==> src/rtl/regfile_pkg.sv <==
// Shared constants and helpers for the little-computer multi-port register file.
// Defaults track the RegWidth/NumRegs values in defs.vh.
package regfile_pkg;

   localparam int DEF_WIDTH    = 16;
   localparam int DEF_NUM_REGS = 8;
   localparam int DEF_AW       = $clog2(DEF_NUM_REGS);
   localparam int DEF_NUM_READ = 2;

   // Read port i occupies rd_addr[i*RD_SLICE +: RD_SLICE] at default sizing.
   localparam int RD_SLICE     = DEF_AW;

   // popcount works on a fixed-width vector; callers zero-extend (NUM_REGS <= MAX_REGS).
   localparam int MAX_REGS     = 64;
   localparam int CNT_W        = 7;

   function automatic logic [CNT_W-1:0] popcount(input logic [MAX_REGS-1:0] bits);
      logic [CNT_W-1:0] n;
      n = '0;
      for (int i = 0; i < MAX_REGS; i++) begin
         n = n + CNT_W'(bits[i]);
      end
      return n;
   endfunction

endpackage

==> src/rtl/regfile_read_port.sv <==
// One combinational read port: stored-value select, write-first forwarding,
// pending/busy reporting and optional r0 masking.
module regfile_read_port
   import regfile_pkg::*;
#(
   parameter int WIDTH    = DEF_WIDTH,
   parameter int NUM_REGS = DEF_NUM_REGS,
   parameter int AW       = $clog2(NUM_REGS),
   parameter int ZERO_REG = 0
) (
   input  logic [AW-1:0]             rd_addr,
   input  logic [NUM_REGS*WIDTH-1:0] reg_state,
   input  logic [NUM_REGS-1:0]       pending,
   input  logic                      wr_en,
   input  logic [AW-1:0]             wr_addr,
   input  logic [WIDTH-1:0]          wr_data,
   input  logic                      ld_en,
   input  logic [AW-1:0]             ld_addr,
   input  logic [WIDTH-1:0]          ld_data,
   output logic [WIDTH-1:0]          rd_data,
   output logic                      rd_busy
);

   logic [WIDTH-1:0] stored;
   logic             wr_fwd;
   logic             ld_fwd;

   always_comb begin
      stored = '0;
      for (int r = 0; r < NUM_REGS; r++) begin
         if (rd_addr == AW'(r)) stored = reg_state[r*WIDTH +: WIDTH];
      end

      wr_fwd = wr_en && (wr_addr == rd_addr);
      ld_fwd = ld_en && (ld_addr == rd_addr);

      // ALU result is younger than a returning load, so it wins the forward.
      if (wr_fwd)      rd_data = wr_data;
      else if (ld_fwd) rd_data = ld_data;
      else             rd_data = stored;

      rd_busy = pending[rd_addr] & ~ld_fwd;

      if (ZERO_REG != 0 && rd_addr == '0) begin
         rd_data = '0;
         rd_busy = 1'b0;
      end
   end

endmodule

==> src/rtl/regfile_mp.sv <==
// Multi-port register file: N forwarding read ports, ALU and load-return write
// ports, and a per-register pending scoreboard for outstanding loads.
module regfile_mp
   import regfile_pkg::*;
#(
   parameter int WIDTH    = DEF_WIDTH,
   parameter int NUM_REGS = DEF_NUM_REGS,
   parameter int AW       = $clog2(NUM_REGS),
   parameter int NUM_READ = DEF_NUM_READ,
   parameter int ZERO_REG = 0
) (
   input  logic                      CLK,
   input  logic                      RST,
   input  logic [NUM_READ*AW-1:0]    rd_addr,
   input  logic [NUM_READ-1:0]       rd_used,
   output logic [NUM_READ*WIDTH-1:0] rd_data,
   output logic [NUM_READ-1:0]       rd_busy,
   output logic                      hazard,
   input  logic                      wr_en,
   input  logic [AW-1:0]             wr_addr,
   input  logic [WIDTH-1:0]          wr_data,
   input  logic                      rsv_en,
   input  logic [AW-1:0]             rsv_addr,
   input  logic                      ld_en,
   input  logic [AW-1:0]             ld_addr,
   input  logic [WIDTH-1:0]          ld_data,
   output logic [NUM_REGS*WIDTH-1:0] reg_state,
   output logic [NUM_REGS-1:0]       pending,
   output logic [AW:0]               pending_cnt,
   output logic                      err
);

   localparam int CW = AW + 1;

   logic [WIDTH-1:0]    regs [NUM_REGS];
   logic [NUM_REGS-1:0] wr_hit;
   logic [NUM_REGS-1:0] ld_hit;
   logic [NUM_REGS-1:0] rsv_hit;
   logic [NUM_REGS-1:0] pending_next;
   logic                proto_err;

   // Protocol: rsv marks a register as owed by a load; the matching ld returns
   // the data and clears it. Any other ordering is flagged on err.
   always_comb begin
      for (int r = 0; r < NUM_REGS; r++) begin
         wr_hit[r]  = wr_en  && (wr_addr  == AW'(r));
         ld_hit[r]  = ld_en  && (ld_addr  == AW'(r));
         rsv_hit[r] = rsv_en && (rsv_addr == AW'(r));
      end
      if (ZERO_REG != 0) begin
         wr_hit[0]  = 1'b0;
         ld_hit[0]  = 1'b0;
         rsv_hit[0] = 1'b0;
      end

      pending_next = (pending & ~ld_hit) | rsv_hit;

      proto_err = (|(wr_hit  & pending & ~ld_hit)) |
                  (|(ld_hit  & ~pending))          |
                  (|(rsv_hit & pending & ~ld_hit));
   end

   always_ff @(posedge CLK or posedge RST) begin
      if (RST) begin
         for (int r = 0; r < NUM_REGS; r++) regs[r] <= '0;
         pending     <= '0;
         pending_cnt <= '0;
         err         <= 1'b0;
      end else begin
         for (int r = 0; r < NUM_REGS; r++) begin
            if (wr_hit[r])      regs[r] <= wr_data;
            else if (ld_hit[r]) regs[r] <= ld_data;
         end
         pending     <= pending_next;
         pending_cnt <= CW'(popcount(MAX_REGS'(pending_next)));
         if (proto_err) err <= 1'b1;
      end
   end

   for (genvar g = 0; g < NUM_REGS; g++) begin : g_state
      assign reg_state[g*WIDTH +: WIDTH] = regs[g];
   end

   for (genvar i = 0; i < NUM_READ; i++) begin : g_rd
      regfile_read_port #(
         .WIDTH    (WIDTH),
         .NUM_REGS (NUM_REGS),
         .AW       (AW),
         .ZERO_REG (ZERO_REG)
      ) u_rd (
         .rd_addr   (rd_addr[i*AW +: AW]),
         .reg_state (reg_state),
         .pending   (pending),
         .wr_en     (wr_en),
         .wr_addr   (wr_addr),
         .wr_data   (wr_data),
         .ld_en     (ld_en),
         .ld_addr   (ld_addr),
         .ld_data   (ld_data),
         .rd_data   (rd_data[i*WIDTH +: WIDTH]),
         .rd_busy   (rd_busy[i])
      );
   end

   assign hazard = |(rd_used & rd_busy);

endmodule

==> config.mk <==
export PLATFORM = asap7
export DESIGN_NAME = regfile_mp
export DESIGN_NICKNAME = d
export VERILOG_FILES = /design/src/rtl/regfile_pkg.sv /design/src/rtl/regfile_read_port.sv /design/src/rtl/regfile_mp.sv
export SDC_FILE = /design/constraint.sdc
export NUM_CORES = 1
export LEC_CHECK = 0
export BUFFER_PORTS_ARGS = -buffer_cell BUFx3_ASAP7_75t_R
export CAP_MARGIN = 0
export CORE_MARGIN = 3
export CORE_UTILIZATION = 55
export CORNER = TC
export DETAILED_ROUTE_END_ITERATION = 6
export PLACE_DENSITY = 0.82
export SYNTH_ARGS = -nofsm -noshare
export SYNTH_HDL_FRONTEND = slang
export SYNTH_SLANG_ARGS = --single-unit
==> constraint.sdc <==
# times in ps, capacitances in fF
create_clock -name CLK -period 1250 [get_ports CLK]
set_input_delay 187.5 -clock CLK [delete_from_list [all_inputs] [get_ports CLK]]
set_output_delay 187.5 -clock CLK [all_outputs]
set_load 0.5 [all_outputs]
### After elaboration in Yosys (flattened, before gate mapping)

Index checks and enable logic that the tools add are counted.

| operators by class | value |
|---|---|
| add/subtract/negate cells | 7 |
| magnitude comparators | 2 |
| bitwise logic cells | 16 |
| equal/unequal tests | 39 |
| mux-type cells | 40 |
| reductions and logical operators | 45 |

Operators with widths:

| operator | count |
|---|---|
| 16-bit 2-to-1 mux | 36 |
| 3-bit equality test (second input constant) | 20 |
| 8-bit bitwise AND | 6 |
| 3-bit by 2-bit equality test with 1-bit output (second input constant) | 10 |
| 1-bit logical AND | 28 |
| 8-bit OR reduction | 3 |
| 4-bit by 1-bit adder with 4-bit output | 4 |
| 8-bit NOT | 2 |
| 2-bit nonzero test | 8 |
| 3-bit by 1-bit equality test with 1-bit output (second input constant) | 5 |
| 3-bit zero test | 5 |
| 3-bit equality test | 4 |
| 3-bit by 4-bit less-than comparator with 1-bit output (second input constant) | 2 |
| 8-bit OR | 1 |
| 1-bit binary-select mux with 3-bit select | 2 |
| 3-bit by 1-bit adder with 4-bit output | 1 |
| 2-bit by 1-bit adder with 3-bit output | 1 |
| 1-bit by 1-bit adder with 2-bit output | 1 |
| 1-bit bitwise AND | 2 |
| 2-bit bitwise AND | 1 |
| 1-bit 2-to-1 mux | 2 |
| 1-bit NOT | 2 |
| 1-bit OR | 2 |
| 2-bit OR reduction | 1 |

| word-level totals | value |
|---|---|
| input port bits | 54 |
| output and inout port bits | 176 |
| word-level logic and storage cells | 160 |
| bits in registers | 141 |

### Depth between registers and ports, before layout

Gate-level depths: netlist of the first run.

| depth | value |
|---|---|
| depth in word-level cells | 12 |
| mapped depth | 14 |

### By module

A second synthesis of the first run with hierarchy kept.

| unflattened totals | value |
|---|---|
| cells, all modules | 1245 |
| area, all modules | 163.733 µm² |

By module, submodules not included:

| module | cells each | sequential area each (µm²) | area an instance (µm²) | instances |
|---|---|---|---|---|
| regfile_mp | 835 | 53.450 | 118.127 | 1 |
| regfile_read_port | 205 | 0.000 | 22.803 | 2 |

### Worst setup path before layout of the first run

No wires, ideal clock.

| path | value |
|---|---|
| path type | input-to-reg |
| start | input port ld_addr[1] |
| end | register pending_cnt[2] |
| data arrival time | 636.5 ps |
| setup slack | 585.3 ps |
| stages on the path | 14 |
| path buffers | 3 |
| path through | BUFx6f -> INVx1 -> AND4x1 -> BUFx3 -> BUFx2 -> OAI21x1 -> FAx1 -> INVx1 -> FAx1 -> INVx1 -> FAx1 -> AO21x1 -> MAJx2 -> AOI211x1 |

| between the ends | value |
|---|---|
| cells in the longest elaborated chain, start to end | 12 |
| elaborated cells on any way between the ends | 26 |
| classes of those cells | add/sub: 7; eq/ne: 7; bitwise: 3; reduce/logical: 9 |

Ends and longest elaborated chain:

| item | RTL line | RTL |
|---|---|---|
| start, declared | regfile_mp.sv:25 | `input logic [AW-1:0] ld_addr,` |
| 3-bit by 1-bit equality test with 1-bit output | regfile_mp.sv:47 | `ld_hit[r] = ld_en && (ld_addr == AW'(r));` |
| 1-bit logical AND | regfile_mp.sv:47 |  |
| 8-bit NOT | regfile_mp.sv:56 | `pending_next = (pending & ~ld_hit) \| rsv_hit;` |
| 8-bit bitwise AND | regfile_mp.sv:56 |  |
| 8-bit OR | regfile_mp.sv:56 |  |
| net pending_next[1] | regfile_mp.sv:39 | `logic [NUM_REGS-1:0] pending_next;` |
| 1-bit by 1-bit adder with 2-bit output | regfile_pkg.sv:21 | `n = n + CNT_W'(bits[i]);` |
| 2-bit by 1-bit adder with 3-bit output | regfile_pkg.sv:21 |  |
| 3-bit by 1-bit adder with 4-bit output | regfile_pkg.sv:21 |  |
| 4-bit by 1-bit adder with 4-bit output (4 in series) | regfile_pkg.sv:21 |  |
| end signal, assigned | regfile_mp.sv:75 | `pending_cnt <= CW'(popcount(MAX_REGS'(pending_next)));` |
| end, declared | regfile_mp.sv:29 | `output logic [AW:0] pending_cnt,` |

The timed path passes the listed nets, and every way through them passes these cells.
A chain may end at the register's enable or synchronous reset.

### Worst setup path after layout of the first run

| path | value |
|---|---|
| start | input port rd_addr[0] |
| end | output port hazard |

| between the ends | value |
|---|---|
| cells in the longest elaborated chain, start to end | 6 |
| elaborated cells on any way between the ends | 8 |
| classes of those cells | eq/ne: 1; mux: 2; bitwise: 3; reduce/logical: 2 |

Ends and longest elaborated chain:

| item | RTL line | RTL |
|---|---|---|
| start, declared | regfile_mp.sv:14 | `input logic [NUM_READ*AW-1:0] rd_addr,` |
| parallel branches: the longest is 3 deep, another holds 1-bit binary-select mux with 3-bit select | n/a |  |
| 1-bit bitwise AND * | regfile_read_port.sv:42 | `rd_busy = pending[rd_addr] & ~ld_fwd;` |
| 2-bit bitwise AND * | regfile_mp.sv:105 | `assign hazard = \|(rd_used & rd_busy);` |
| 2-bit OR reduction * | regfile_mp.sv:105 |  |
| end, declared | regfile_mp.sv:18 | `output logic hazard,` |

Every way passes the cells marked *. The select of a mux whose other input is x is not followed.

==> impl_results.md, run 1 <==
* Status: completed
* Startpoint types: input port
* Internal power at 392 uW
* Most used flip-flop cell after synthesis: DFFASRHQNx1
* Worst R2R Setup Slack at 776 ps
* Clock Skew at 4.30 ps
* Postcts setup bufs at 0
* Yosys warnings at 1
* Final Hold Viols at 0
* CTS max path bufs at 2
* Critical Path AT at 627 ps
* Post-CTS Resized at 0
* Sw power at 220 uW
* Die Area at 557 um^2
* Routed wire length at 6.21 mm
* Hold Slack at 77.8 ps
* Pwr Density at 3120 mW/mm^2
* Total gr overflow at 0
* Max FO, Critical Path at 55
* Sw Share at 35.9%
* FMAX at 1230 MHz
* Width of the chip at 23.6 um
* GPL Wtd Cong at 0.663
* Leakage at 136 nW
* Via-to-Cell Ratio at 9.15
* Antenna Diode Count at 0
* Max Slew Vio Count at 0
* CTS tree: built
* Syn Inst Count at 1354
* Largest cells by area after synthesis: DFFASRHQNx1, AO221x1, OA21x2
* Starting Density at 56.1%
* Hold Path Class: reg -> reg
* RR Endpoint: pending_cnt[2]$_DFF_PP0_
* Insertion delay to the later sink of the worst-skew pair at 87 ps
* Reg power frac at 32.6%
* Largest net degree at the start of global routing at 85
* Site row count at 64
* Critical Path RT at 1063 ps
* Initial detailed-routing violation count at 594
* Logic pwr share at 44.9%
* Synth Register Bits at 141
* R2R Path Start: pending[3]$_DFF_PP0_
* Post-synth top area cell: DFFASRHQNx1
* CTS root buf: BUFx4
* Nets at 1670
* Io pins at 230
* CP Class: in -> out
* Crit. Startpoint: rd_addr[0]
* # H-tree levels at 4
* Number of global-route vias before repair at 13300
* Total track usage at 12.8%
* Post-DR wirelength/cell at 3.54 um
* DIE HEIGHT at 23.6 um
* Crit path to: hazard
* RSZ-0062 raised after global routing: false
* Crit path time final at 815 ps
* Worst-path clk slew at 18 ps
* Worst-Margin Slew at 272 ps
* Number of CTS-inserted buffers at 17
* Slew margin rel. at 15.0%
* Setup TNS at 0 ps
* Residual DRC count at 0
* Final setup vio count at 0
* Clock share of power at 22.5%
* Share of cells above drive strength 1 at 39.3%
* CP Capture Type: output pin
* Vias at 16000
* First drt pass iteration count at 7
* Sequential Area at 53.5 um^2
* Post-route ant nets at 0
* Max_cap viols at 0
* Area delta synth->final at 15.3%
* Tcrit/Tclk final at 65.2%
* Seq/Total Area, Yosys at 31.4%
* Multi-input gate area at 98.6 um^2
* Filler cells at 1701
* Clock sink count at 141
* Synth async-reset ratio at 100%
* Share of the synthesized area in the top cell type at 31.4%
* Hold Buf Count CTS at 0
* First-pass GRT wire length at 8.71 mm
* IO buf count at 229
* Syn avg cell area at 0.126 um^2
* Peak VDD IR at 0.996 mV
* Core area at 303 um^2
* Cell Area, Synth at 170 um^2
* Yosys cell types at 40
* Dpl hpwl at 4.65 mm
* Reg2reg path depth at 10
==> cell type report <==
type,instances,area share [%]
tie cells,141,3.14
clock buffers,21,2.12
repair buffers,235,10.5
flip-flops and latches,141,27.2
multi-input cells,901,50.2
well taps,128,1.90
inverters,176,3.98
clock inverters,11,0.899
==> cells in the mapped netlist (2+ instances only) <==
master,number
AOI211x1,5
AO22x1,19
OR2x2,5
OR4x1,25
OAI21x1,19
AOI21x1,37
XNOR2x2,5
BUFx3,17
OA222x2,8
AOI22x1,3
OR5x1,11
INVx1,174
NAND2x1,110
BUFx2,113
BUFx6f,3
AND3x1,17
NOR2x1,76
XOR2x2,11
OA22x2,30
OA21x2,127
AND2x2,84
AND4x1,9
OA211x2,96
AO21x1,50
OR3x1,24
NOR3x1,3
FAx1,3
BUFx4f,2
AO221x1,92
DFFASRHQNx1,141
AO32x1,8
OAI22x1,19
==> logic make-up (layout without fill, tap and decap cells) <==
kind of cell / count (synthesis) / in the layout / share of synthesized area (%)
XOR/XNOR: 16 / 16 / 1.51
AO/OA/AOI/OAI: 515 / 515 / 36.5
adder cells (fa/ha/maj): 4 / 4 / 0.437
other: 1 / 141 / 0.0257
AND/OR/NAND/NOR: 366 / 366 / 19.5
buffers and inverters: 311 / 443 / 10.7
flip-flops: 141 / 141 / 31.4
==> layout by cell type, fill, tap and decap left out, types with 76 or more instances in the layout <==
master,n
OA211x2,96
TIEHIx1,141
INVx1,173
BUFx3,235
OA21x2,127
NOR2x1,76
AO221x1,92
NAND2x1,110
DFFASRHQNx1,141
AND2x2,84
==> state kept, by name, indices dropped and copies added, names as in the netlist <==
| register | flops |
|---|---|
| reg_state | 128 |
| pending | 8 |
| pending_cnt | 4 |
| err | 1 |
==> power groups by stage <==
| stage | clock [mW] | combinational (mW) | sequential [mW] |
|---|---|---|---|
| 5_1_grt | 0.141 | 0.287 | 0.201 |
| 2_1_floorplan | 0 | 0.188 | 0.191 |
| 4_1_cts | 0.137 | 0.275 | 0.199 |
| 3_3_place_gp | 0 | 0.271 | 0.201 |
| 6_report | 0.137 | 0.275 | 0.200 |
| 3_5_place_dp | 0 | 0.274 | 0.201 |
==> stage by stage <==
step	worst slack, ps	power [mW]	cell area, um^2	cells	util [%]
6_report	435	0.612	196	1754	64.7
5_1_grt	444	0.629	196	1754	64.7
4_1_cts	472	0.611	196	1754	64.7
3_5_place_dp	475	0.476	190	1722	62.7
3_3_place_gp	477	0.473	190	1722	62.7
2_1_floorplan	585	0.379	176	1494	-
==> layer usage <==
metal | share of wire (%) | wire length (um) | up-vias | GRT usage (%)
M7 | 0 | 0 | - | 0
M6 | 0.11 | 7 | 2 | 0
M5 | 5.8 | 362 | 10 | 4.38
M4 | 19 | 1180 | 285 | 5.27
M3 | 49 | 3060 | 2078 | 27.0
M2 | 26 | 1600 | 8471 | 25.3
M1 | - | - | 5197 | -
==> critical path, cell delays in order <==
cell	delay [ps]
BUFx3	68
INVx2	117
NAND2x1	85
OA222x2	51
AOI221x1	26
AO32x1	46
BUFx3	19
==> how the worst min path moves through the flow <==
stage	startpoint	endpoint	depth (start not counted)
after floorplan	pending[4]$_DFF_PP0_	pending[4]$_DFF_PP0_	1
after global routing	pending[4]$_DFF_PP0_	pending[4]$_DFF_PP0_	1
after detailed placement	pending[4]$_DFF_PP0_	pending[4]$_DFF_PP0_	1
after CTS	pending[4]$_DFF_PP0_	pending[4]$_DFF_PP0_	1
final	pending[4]$_DFF_PP0_	pending[4]$_DFF_PP0_	1
after global placement	pending[4]$_DFF_PP0_	pending[4]$_DFF_PP0_	1
No activity file was read; power rests on OpenSTA's default activity.
==> run 2: changes to the inputs <==
==> constraint.sdc (replaced) <==
# times in ps, capacitances in fF
create_clock -name CLK -period 850 [get_ports CLK]
set_input_delay 127.5 -clock CLK [delete_from_list [all_inputs] [get_ports CLK]]
set_output_delay 127.5 -clock CLK [all_outputs]
set_load 0.5 [all_outputs]
==> run 2 against run 1 <==
Cell count about the same. Critical path depth is the same. Sequential power increased by 47%. Clock skew decreased by 0.82 ps. Worst setup slack got worse by 230 ps. Sequential cell count unchanged. Via count rose by 0.83%. Clock power up 47%. Die area unchanged. Total power is 47% higher. Hold slack worse by 25 ps.
==> impl_results.md, run 2 (synthesis results as in run 1) <==
* Status: completed (unchanged)
* # H-tree levels at 4 (unchanged)
* Largest register FFs at 128 (unchanged)
* Crit path cell chain: BUFx3 -> INVx2 -> NAND2x1 -> OA222x2 -> AOI221x1 -> AO32x1 -> BUFx3 (unchanged)
* Post-CTS Resized at 0 (unchanged)
* Slowest CP cell: INVx2 (unchanged)
* FMAX at 1550 MHz
* Final Hold Viols at 0 (unchanged)
* Slew margin rel. at 13.1% (was 15.0%)
* CP Class: in -> out (unchanged)
* Filler cells at 1711 (was 1701)
* WL M3 at 3.12 mm (was 3.06 mm)
* Critical path's top delay family: buffers and inverters (unchanged)
* Buffers and inverters on the worst path at 3 (unchanged)
* RSZ-0062 raised after global routing: false (unchanged)
* Reg2reg path depth at 10 (unchanged)
* WP depth at 7 (unchanged)
* Startpoint types: input port (unchanged)
* Post-route ant nets at 0 (unchanged)
* Clock sink count at 141 (unchanged)
* Setup ws final at 206 ps (was 435 ps)
* Worst-path clk slew at 17 ps (was 18 ps)
* Tcrit/Tclk final at 75.8%
* Crit path top cell by count: BUFx3 (unchanged)
* Width of the chip at 23.6 um (unchanged)
* Routed wire length at 6.30 mm (was 6.21 mm)
* Leakage at 137 nW (was 136 nW)
* Postcts setup bufs at 0 (unchanged)
* Via-to-Cell Ratio at 9.22 (was 9.15)
* Clock Skew at 3.48 ps (was 4.30 ps)
* Largest net degree at the start of global routing at 102 (was 85)
* Site row count at 64 (unchanged)
* First drt pass iteration count at 5 (was 7)
* Max_cap viols at 0 (unchanged)
* Antenna Diode Count at 0 (unchanged)
* Dpl hpwl at 4.68 mm (was 4.65 mm)
* Setup TNS at 0 ps (unchanged)
* Most common cell after layout, fill and taps aside: BUFx3 (unchanged)
* Placed inst area at 191 um^2 (was 190 um^2)
* Pwr Density at 4600 mW/mm^2 (was 3120 mW/mm^2)
* CTS max path bufs at 2 (unchanged)
* Critical Path AT at 517 ps (was 627 ps)
* Io pins at 230 (unchanged)
* Peak VDD IR at 1.41 mV (was 0.996 mV)
* Starting Density at 56.1% (unchanged)
* Residual DRC count at 0 (unchanged)
* Max FO, Critical Path at 55 (unchanged)
* Initial detailed-routing violation count at 580 (was 594)
* Vias at 16200 (was 16000)
* Die Area at 557 um^2 (unchanged)
* Area delta synth->final at 15.1% (was 15.3%)
* M2 wire length at 1.61 mm (was 1.60 mm)
* Max Slew Vio Count at 0 (unchanged)
* Total track usage at 12.9% (was 12.8%)
* Hold Path Class: in -> async (was reg -> reg)
* Hold Buf Count CTS at 0 (unchanged)
* Total gr overflow at 0 (unchanged)
* Worst path max stage delay at 87 ps (was 117 ps)
* Worst-Margin Slew at 278 ps (was 272 ps)
* IO buf count at 229 (unchanged)
* Crit path time final at 644 ps
* Post-DR wirelength/cell at 3.59 um (was 3.54 um)
* Post-route cell area at 196 um^2 (about the same)
* CTS tree: built (unchanged)
* GPL Wtd Cong at 0.650 (was 0.663)
* Most frequent cells in the layout: BUFx3, INVx1, DFFASRHQNx1, TIEHIx1, OA21x2 (unchanged)
* CP Capture Type: output pin (unchanged)
* CTS root buf: BUFx4 (unchanged)
* Number of global-route vias before repair at 13700 (was 13300)
* Nets at 1674 (was 1670)
* Core area at 303 um^2 (unchanged)
* DIE HEIGHT at 23.6 um (unchanged)
* Critical Path RT at 723 ps (was 1063 ps)
* Insertion delay to the later sink of the worst-skew pair at 86 ps (was 87 ps)
* Final setup vio count at 0 (unchanged)
* Dpl ws at 189 ps (was 475 ps)
* M4 wire length at 1.22 mm (was 1.18 mm)
* Share of cells above drive strength 1 at 39.3% (about the same)
* First-pass GRT wire length at 8.83 mm (was 8.71 mm)
* Number of CTS-inserted buffers at 17 (unchanged)
-- run 2: layout make-up --
type | count | area (um^2) | area share (%)
tap | 128 | 3.73 | 1.91
tie | 141 | 6.17 | 3.15
sequential | 141 | 53.5 | 27.3
clock inverter | 6 | 0.569 | 0.290
timing repair buffer | 239 | 21.0 | 10.7
inverter | 176 | 7.80 | 3.98
clock buffer | 23 | 4.59 | 2.34
multi-input combinational | 901 | 98.6 | 50.3
-- run 2: where the power goes --
group | total (mW) | leakage (nW) | internal [mW] | switching [mW]
logic | 0.405 | 104 | 0.232 | 0.173
registers | 0.293 | 25.6 | 0.236 | 0.0568
clock network | 0.202 | 7.56 | 0.115 | 0.0865
total | 0.900 | 137 | 0.583 | 0.317
-- run 2: layer usage --
| metal | global-route usage [%] | vias to the layer above | share of wire [%] |
|---|---|---|---|
| M3 | 27.6 | 2100 | 49 |
| M5 | 3.95 | 4 | 5.5 |
| M2 | 25.1 | 8524 | 26 |
| M4 | 5.84 | 343 | 19 |
| M1 | - | 5203 | - |
| M7 | 0 | - | 0.016 |
| M6 | 0 | 2 | 0 |
-- run 2: per-stage QoR --
step                      cells  total power [mW]  hold slack (ps)  utilization (%)
final                      1755             0.900             52.9             64.6
after global routing       1755             0.924             51.6             64.6
after CTS                  1755             0.897             56.0             64.6
after detailed placement   1726             0.700             78.0             62.9
after global placement     1726             0.694             77.1             62.9
after floorplan            1494             0.558             70.1                -
-- run 2: worst paths after layout --
kind | startpoint | to | slack, ps
worst max-delay path | rd_addr[0] | hazard | 206
worst min-delay path | RST | reg_state[110]$_DFFE_PP0P_ | 53
worst max register to register | pending[3]$_DFF_PP0_ | pending_cnt[2]$_DFF_PP0_ | 382
worst min register to register | pending[4]$_DFF_PP0_ | pending[4]$_DFF_PP0_ | 78
max in group asynchronous | RST | reg_state[20]$_DFFE_PP0P_ | 638
min in group CLK | wr_data[3] | reg_state[115]$_DFFE_PP0P_ | 71
==> run 3: changes to the inputs <==
==> constraint.sdc (replaced) <==
# times in ps, capacitances in fF
create_clock -name CLK -period 620 [get_ports CLK]
set_input_delay 93 -clock CLK [delete_from_list [all_inputs] [get_ports CLK]]
set_output_delay 93 -clock CLK [all_outputs]
set_load 0.5 [all_outputs]
==> run 3 against run 2 <==
Core utilization grew 0.16 points. Critical path depth is the same. Final area grew 0.25%. Register-to-register slack got worse by 240 ps. First-iteration DRC count increased by 13%. Total power up 36%. Worst setup slack lost 100 ps. Clock power up 31%. Die area unchanged. Critical endpoint is now rd_data[0].
==> impl_results.md, run 3 (synthesis results as in run 1) <==
* CP Class: in -> out (unchanged)
* Total track usage at 12.8% (was 12.9%)
* First drt pass iteration count at 4 (was 5)
* Max FO, Critical Path at 29 (was 55)
* Share of cells above drive strength 1 at 39.7% (was 39.3%)
* DIE HEIGHT at 23.6 um (unchanged)
* Nets at 1681 (was 1674)
* CTS root buf: BUFx4 (unchanged)
* R2R Path Start: pending[3]$_DFF_PP0_ (unchanged)
* Die Area at 557 um^2 (unchanged)
* Most common cell after layout, fill and taps aside: BUFx3 (unchanged)
* CTS tree: built (unchanged)
* Pwr Density at 6220 mW/mm^2 (was 4600 mW/mm^2)
* Area delta synth->final at 15.3% (was 15.1%)
* Width of the chip at 23.6 um (unchanged)
* Worst-path clk slew at 15 ps (was 17 ps)
* Sequential Area at 53.5 um^2 (unchanged)
* Setup TNS at 0 ps (unchanged)
* CTS max path bufs at 2 (unchanged)
* Core Util, Final at 64.7% (was 64.6%)
* Filler cells at 1699 (was 1711)
* CP Capture Type: output pin (unchanged)
* Residual DRC count at 0 (unchanged)
* Dpl hpwl at 4.72 mm (was 4.68 mm)
* Routed wire length at 6.23 mm (was 6.30 mm)
* Slew margin rel. at 12.4% (was 13.1%)
* Clock sink count at 141 (unchanged)
* GPL Wtd Cong at 0.640 (was 0.650)
* # H-tree levels at 4 (unchanged)
* Post-CTS Resized at 0 (unchanged)
* Reg2reg path depth at 10 (unchanged)
* FMAX at 1940 MHz
* Max_cap viols at 0 (unchanged)
* Worst-Margin Slew at 280 ps (was 278 ps)
* Multi-input gate area at 98.6 um^2 (unchanged)
* Peak VDD IR at 2.10 mV (was 1.41 mV)
* Via-to-Cell Ratio at 9.04 (was 9.22)
* Placed inst area at 191 um^2 (about the same)
* Site row count at 64 (unchanged)
* Largest register FFs at 128 (unchanged)
* Io pins at 230 (unchanged)
* Hold Buf Count CTS at 0 (unchanged)
* Max Slew Vio Count at 0 (unchanged)
* Postcts setup bufs at 0 (unchanged)
* Crit path time final at 516 ps
* Critical Path RT at 527 ps (was 723 ps)
* First-pass GRT wire length at 8.76 mm (was 8.83 mm)
* Post-DR wirelength/cell at 3.53 um (was 3.59 um)
* Final setup vio count at 0 (unchanged)
* Startpoint types: input port (unchanged)
* Post-route cell area at 196 um^2 (about the same)
* Post-Layout Cell Count at 1765 (was 1755)
* Initial detailed-routing violation count at 658 (was 580)
* Post-route ant nets at 0 (unchanged)
* Status: completed (unchanged)
* Tcrit/Tclk final at 83.2%
* Most frequent cells in the layout: BUFx3, INVx1, DFFASRHQNx1, TIEHIx1, OA21x2 (unchanged)
* Clock Skew at 4.75 ps (was 3.48 ps)
* Insertion delay to the later sink of the worst-skew pair at 87 ps (was 86 ps)
* Core area at 303 um^2 (unchanged)
* Starting Density at 56.1% (unchanged)
* RSZ-0062 raised after global routing: false (unchanged)
* Worst R2R Setup Slack at 140 ps (was 382 ps)
* Placed insts at 1733 (was 1726)
* IO buf count at 229 (unchanged)
* Total gr overflow at 0 (unchanged)
* RR Endpoint: pending_cnt[2]$_DFF_PP0_ (unchanged)
* Number of global-route vias before repair at 13600 (was 13700)
* Critical Path AT at 423 ps (was 517 ps)
* Antenna Diode Count at 0 (unchanged)
* Largest net degree at the start of global routing at 75 (was 102)
* Leakage at 138 nW (was 137 nW)
* Final Hold Viols at 0 (unchanged)
* Hold Path Class: in -> async (unchanged)
* Vias at 16000 (was 16200)
* Number of CTS-inserted buffers at 17 (unchanged)
## run 3: cell count changes in the layout (fill, tap and decap cells not counted), sizes merged
cell,change
BUF,+8
INV,+2
## run 3: metrics by stage
stage / setup slack (ps) / power, mW / hold WS (ps)
5_1_grt: 105 / 1.26 / 32.3
4_1_cts: 116 / 1.22 / 34.9
6_report: 104 / 1.22 / 35.5
2_1_floorplan: 49.8 / 0.764 / 70.1
3_5_place_dp: 45.5 / 0.959 / 79.3
3_3_place_gp: 63.4 / 0.952 / 78.4
## run 3: final cells by class
type / instances / area share [%]
clock buffers: 24 / 2.23
clock inverters: 8 / 0.334
repair buffers: 246 / 11.0
flip-flops and latches: 141 / 27.2
tie cells: 141 / 3.14
multi-input cells: 901 / 50.2
inverters: 176 / 3.97
well taps: 128 / 1.90
## run 3: critical path, cell delays in order
cell and delay (ps):
BUFx3 42, INVx1 84, AND2x2 55, OA211x2 39, OR5x1 42, AO22x1 33, BUFx3 21
## run 3: power by group
group	leakage [nW]	internal (mW)	switching, mW
clock network	7.14	0.149	0.116
registers	25.6	0.324	0.0776
logic	105	0.318	0.239
total	138	0.790	0.432
## run 3: layer usage
layer	up-vias	global-route usage [%]	wire [um]
M5	4	4.95	411
M1	5219	-	-
M2	8467	24.7	1620
M3	1943	26.5	3020
M7	-	0	0
M6	2	0	0
M4	322	6.20	1180
## run 3: worst max path at each step
stage	startpoint	to	slack, ps	depth (start not counted)
floorplan	ld_addr[1]	pending_cnt[2]$_DFF_PP0_	50	14
global placement	ld_addr[1]	pending_cnt[2]$_DFF_PP0_	63	13
detailed placement	ld_addr[1]	pending_cnt[2]$_DFF_PP0_	45	13
CTS	rd_addr[3]	rd_data[21]	116	7
global route	rd_addr[0]	rd_data[9]	105	8
finish	rd_addr[1]	rd_data[0]	104	7
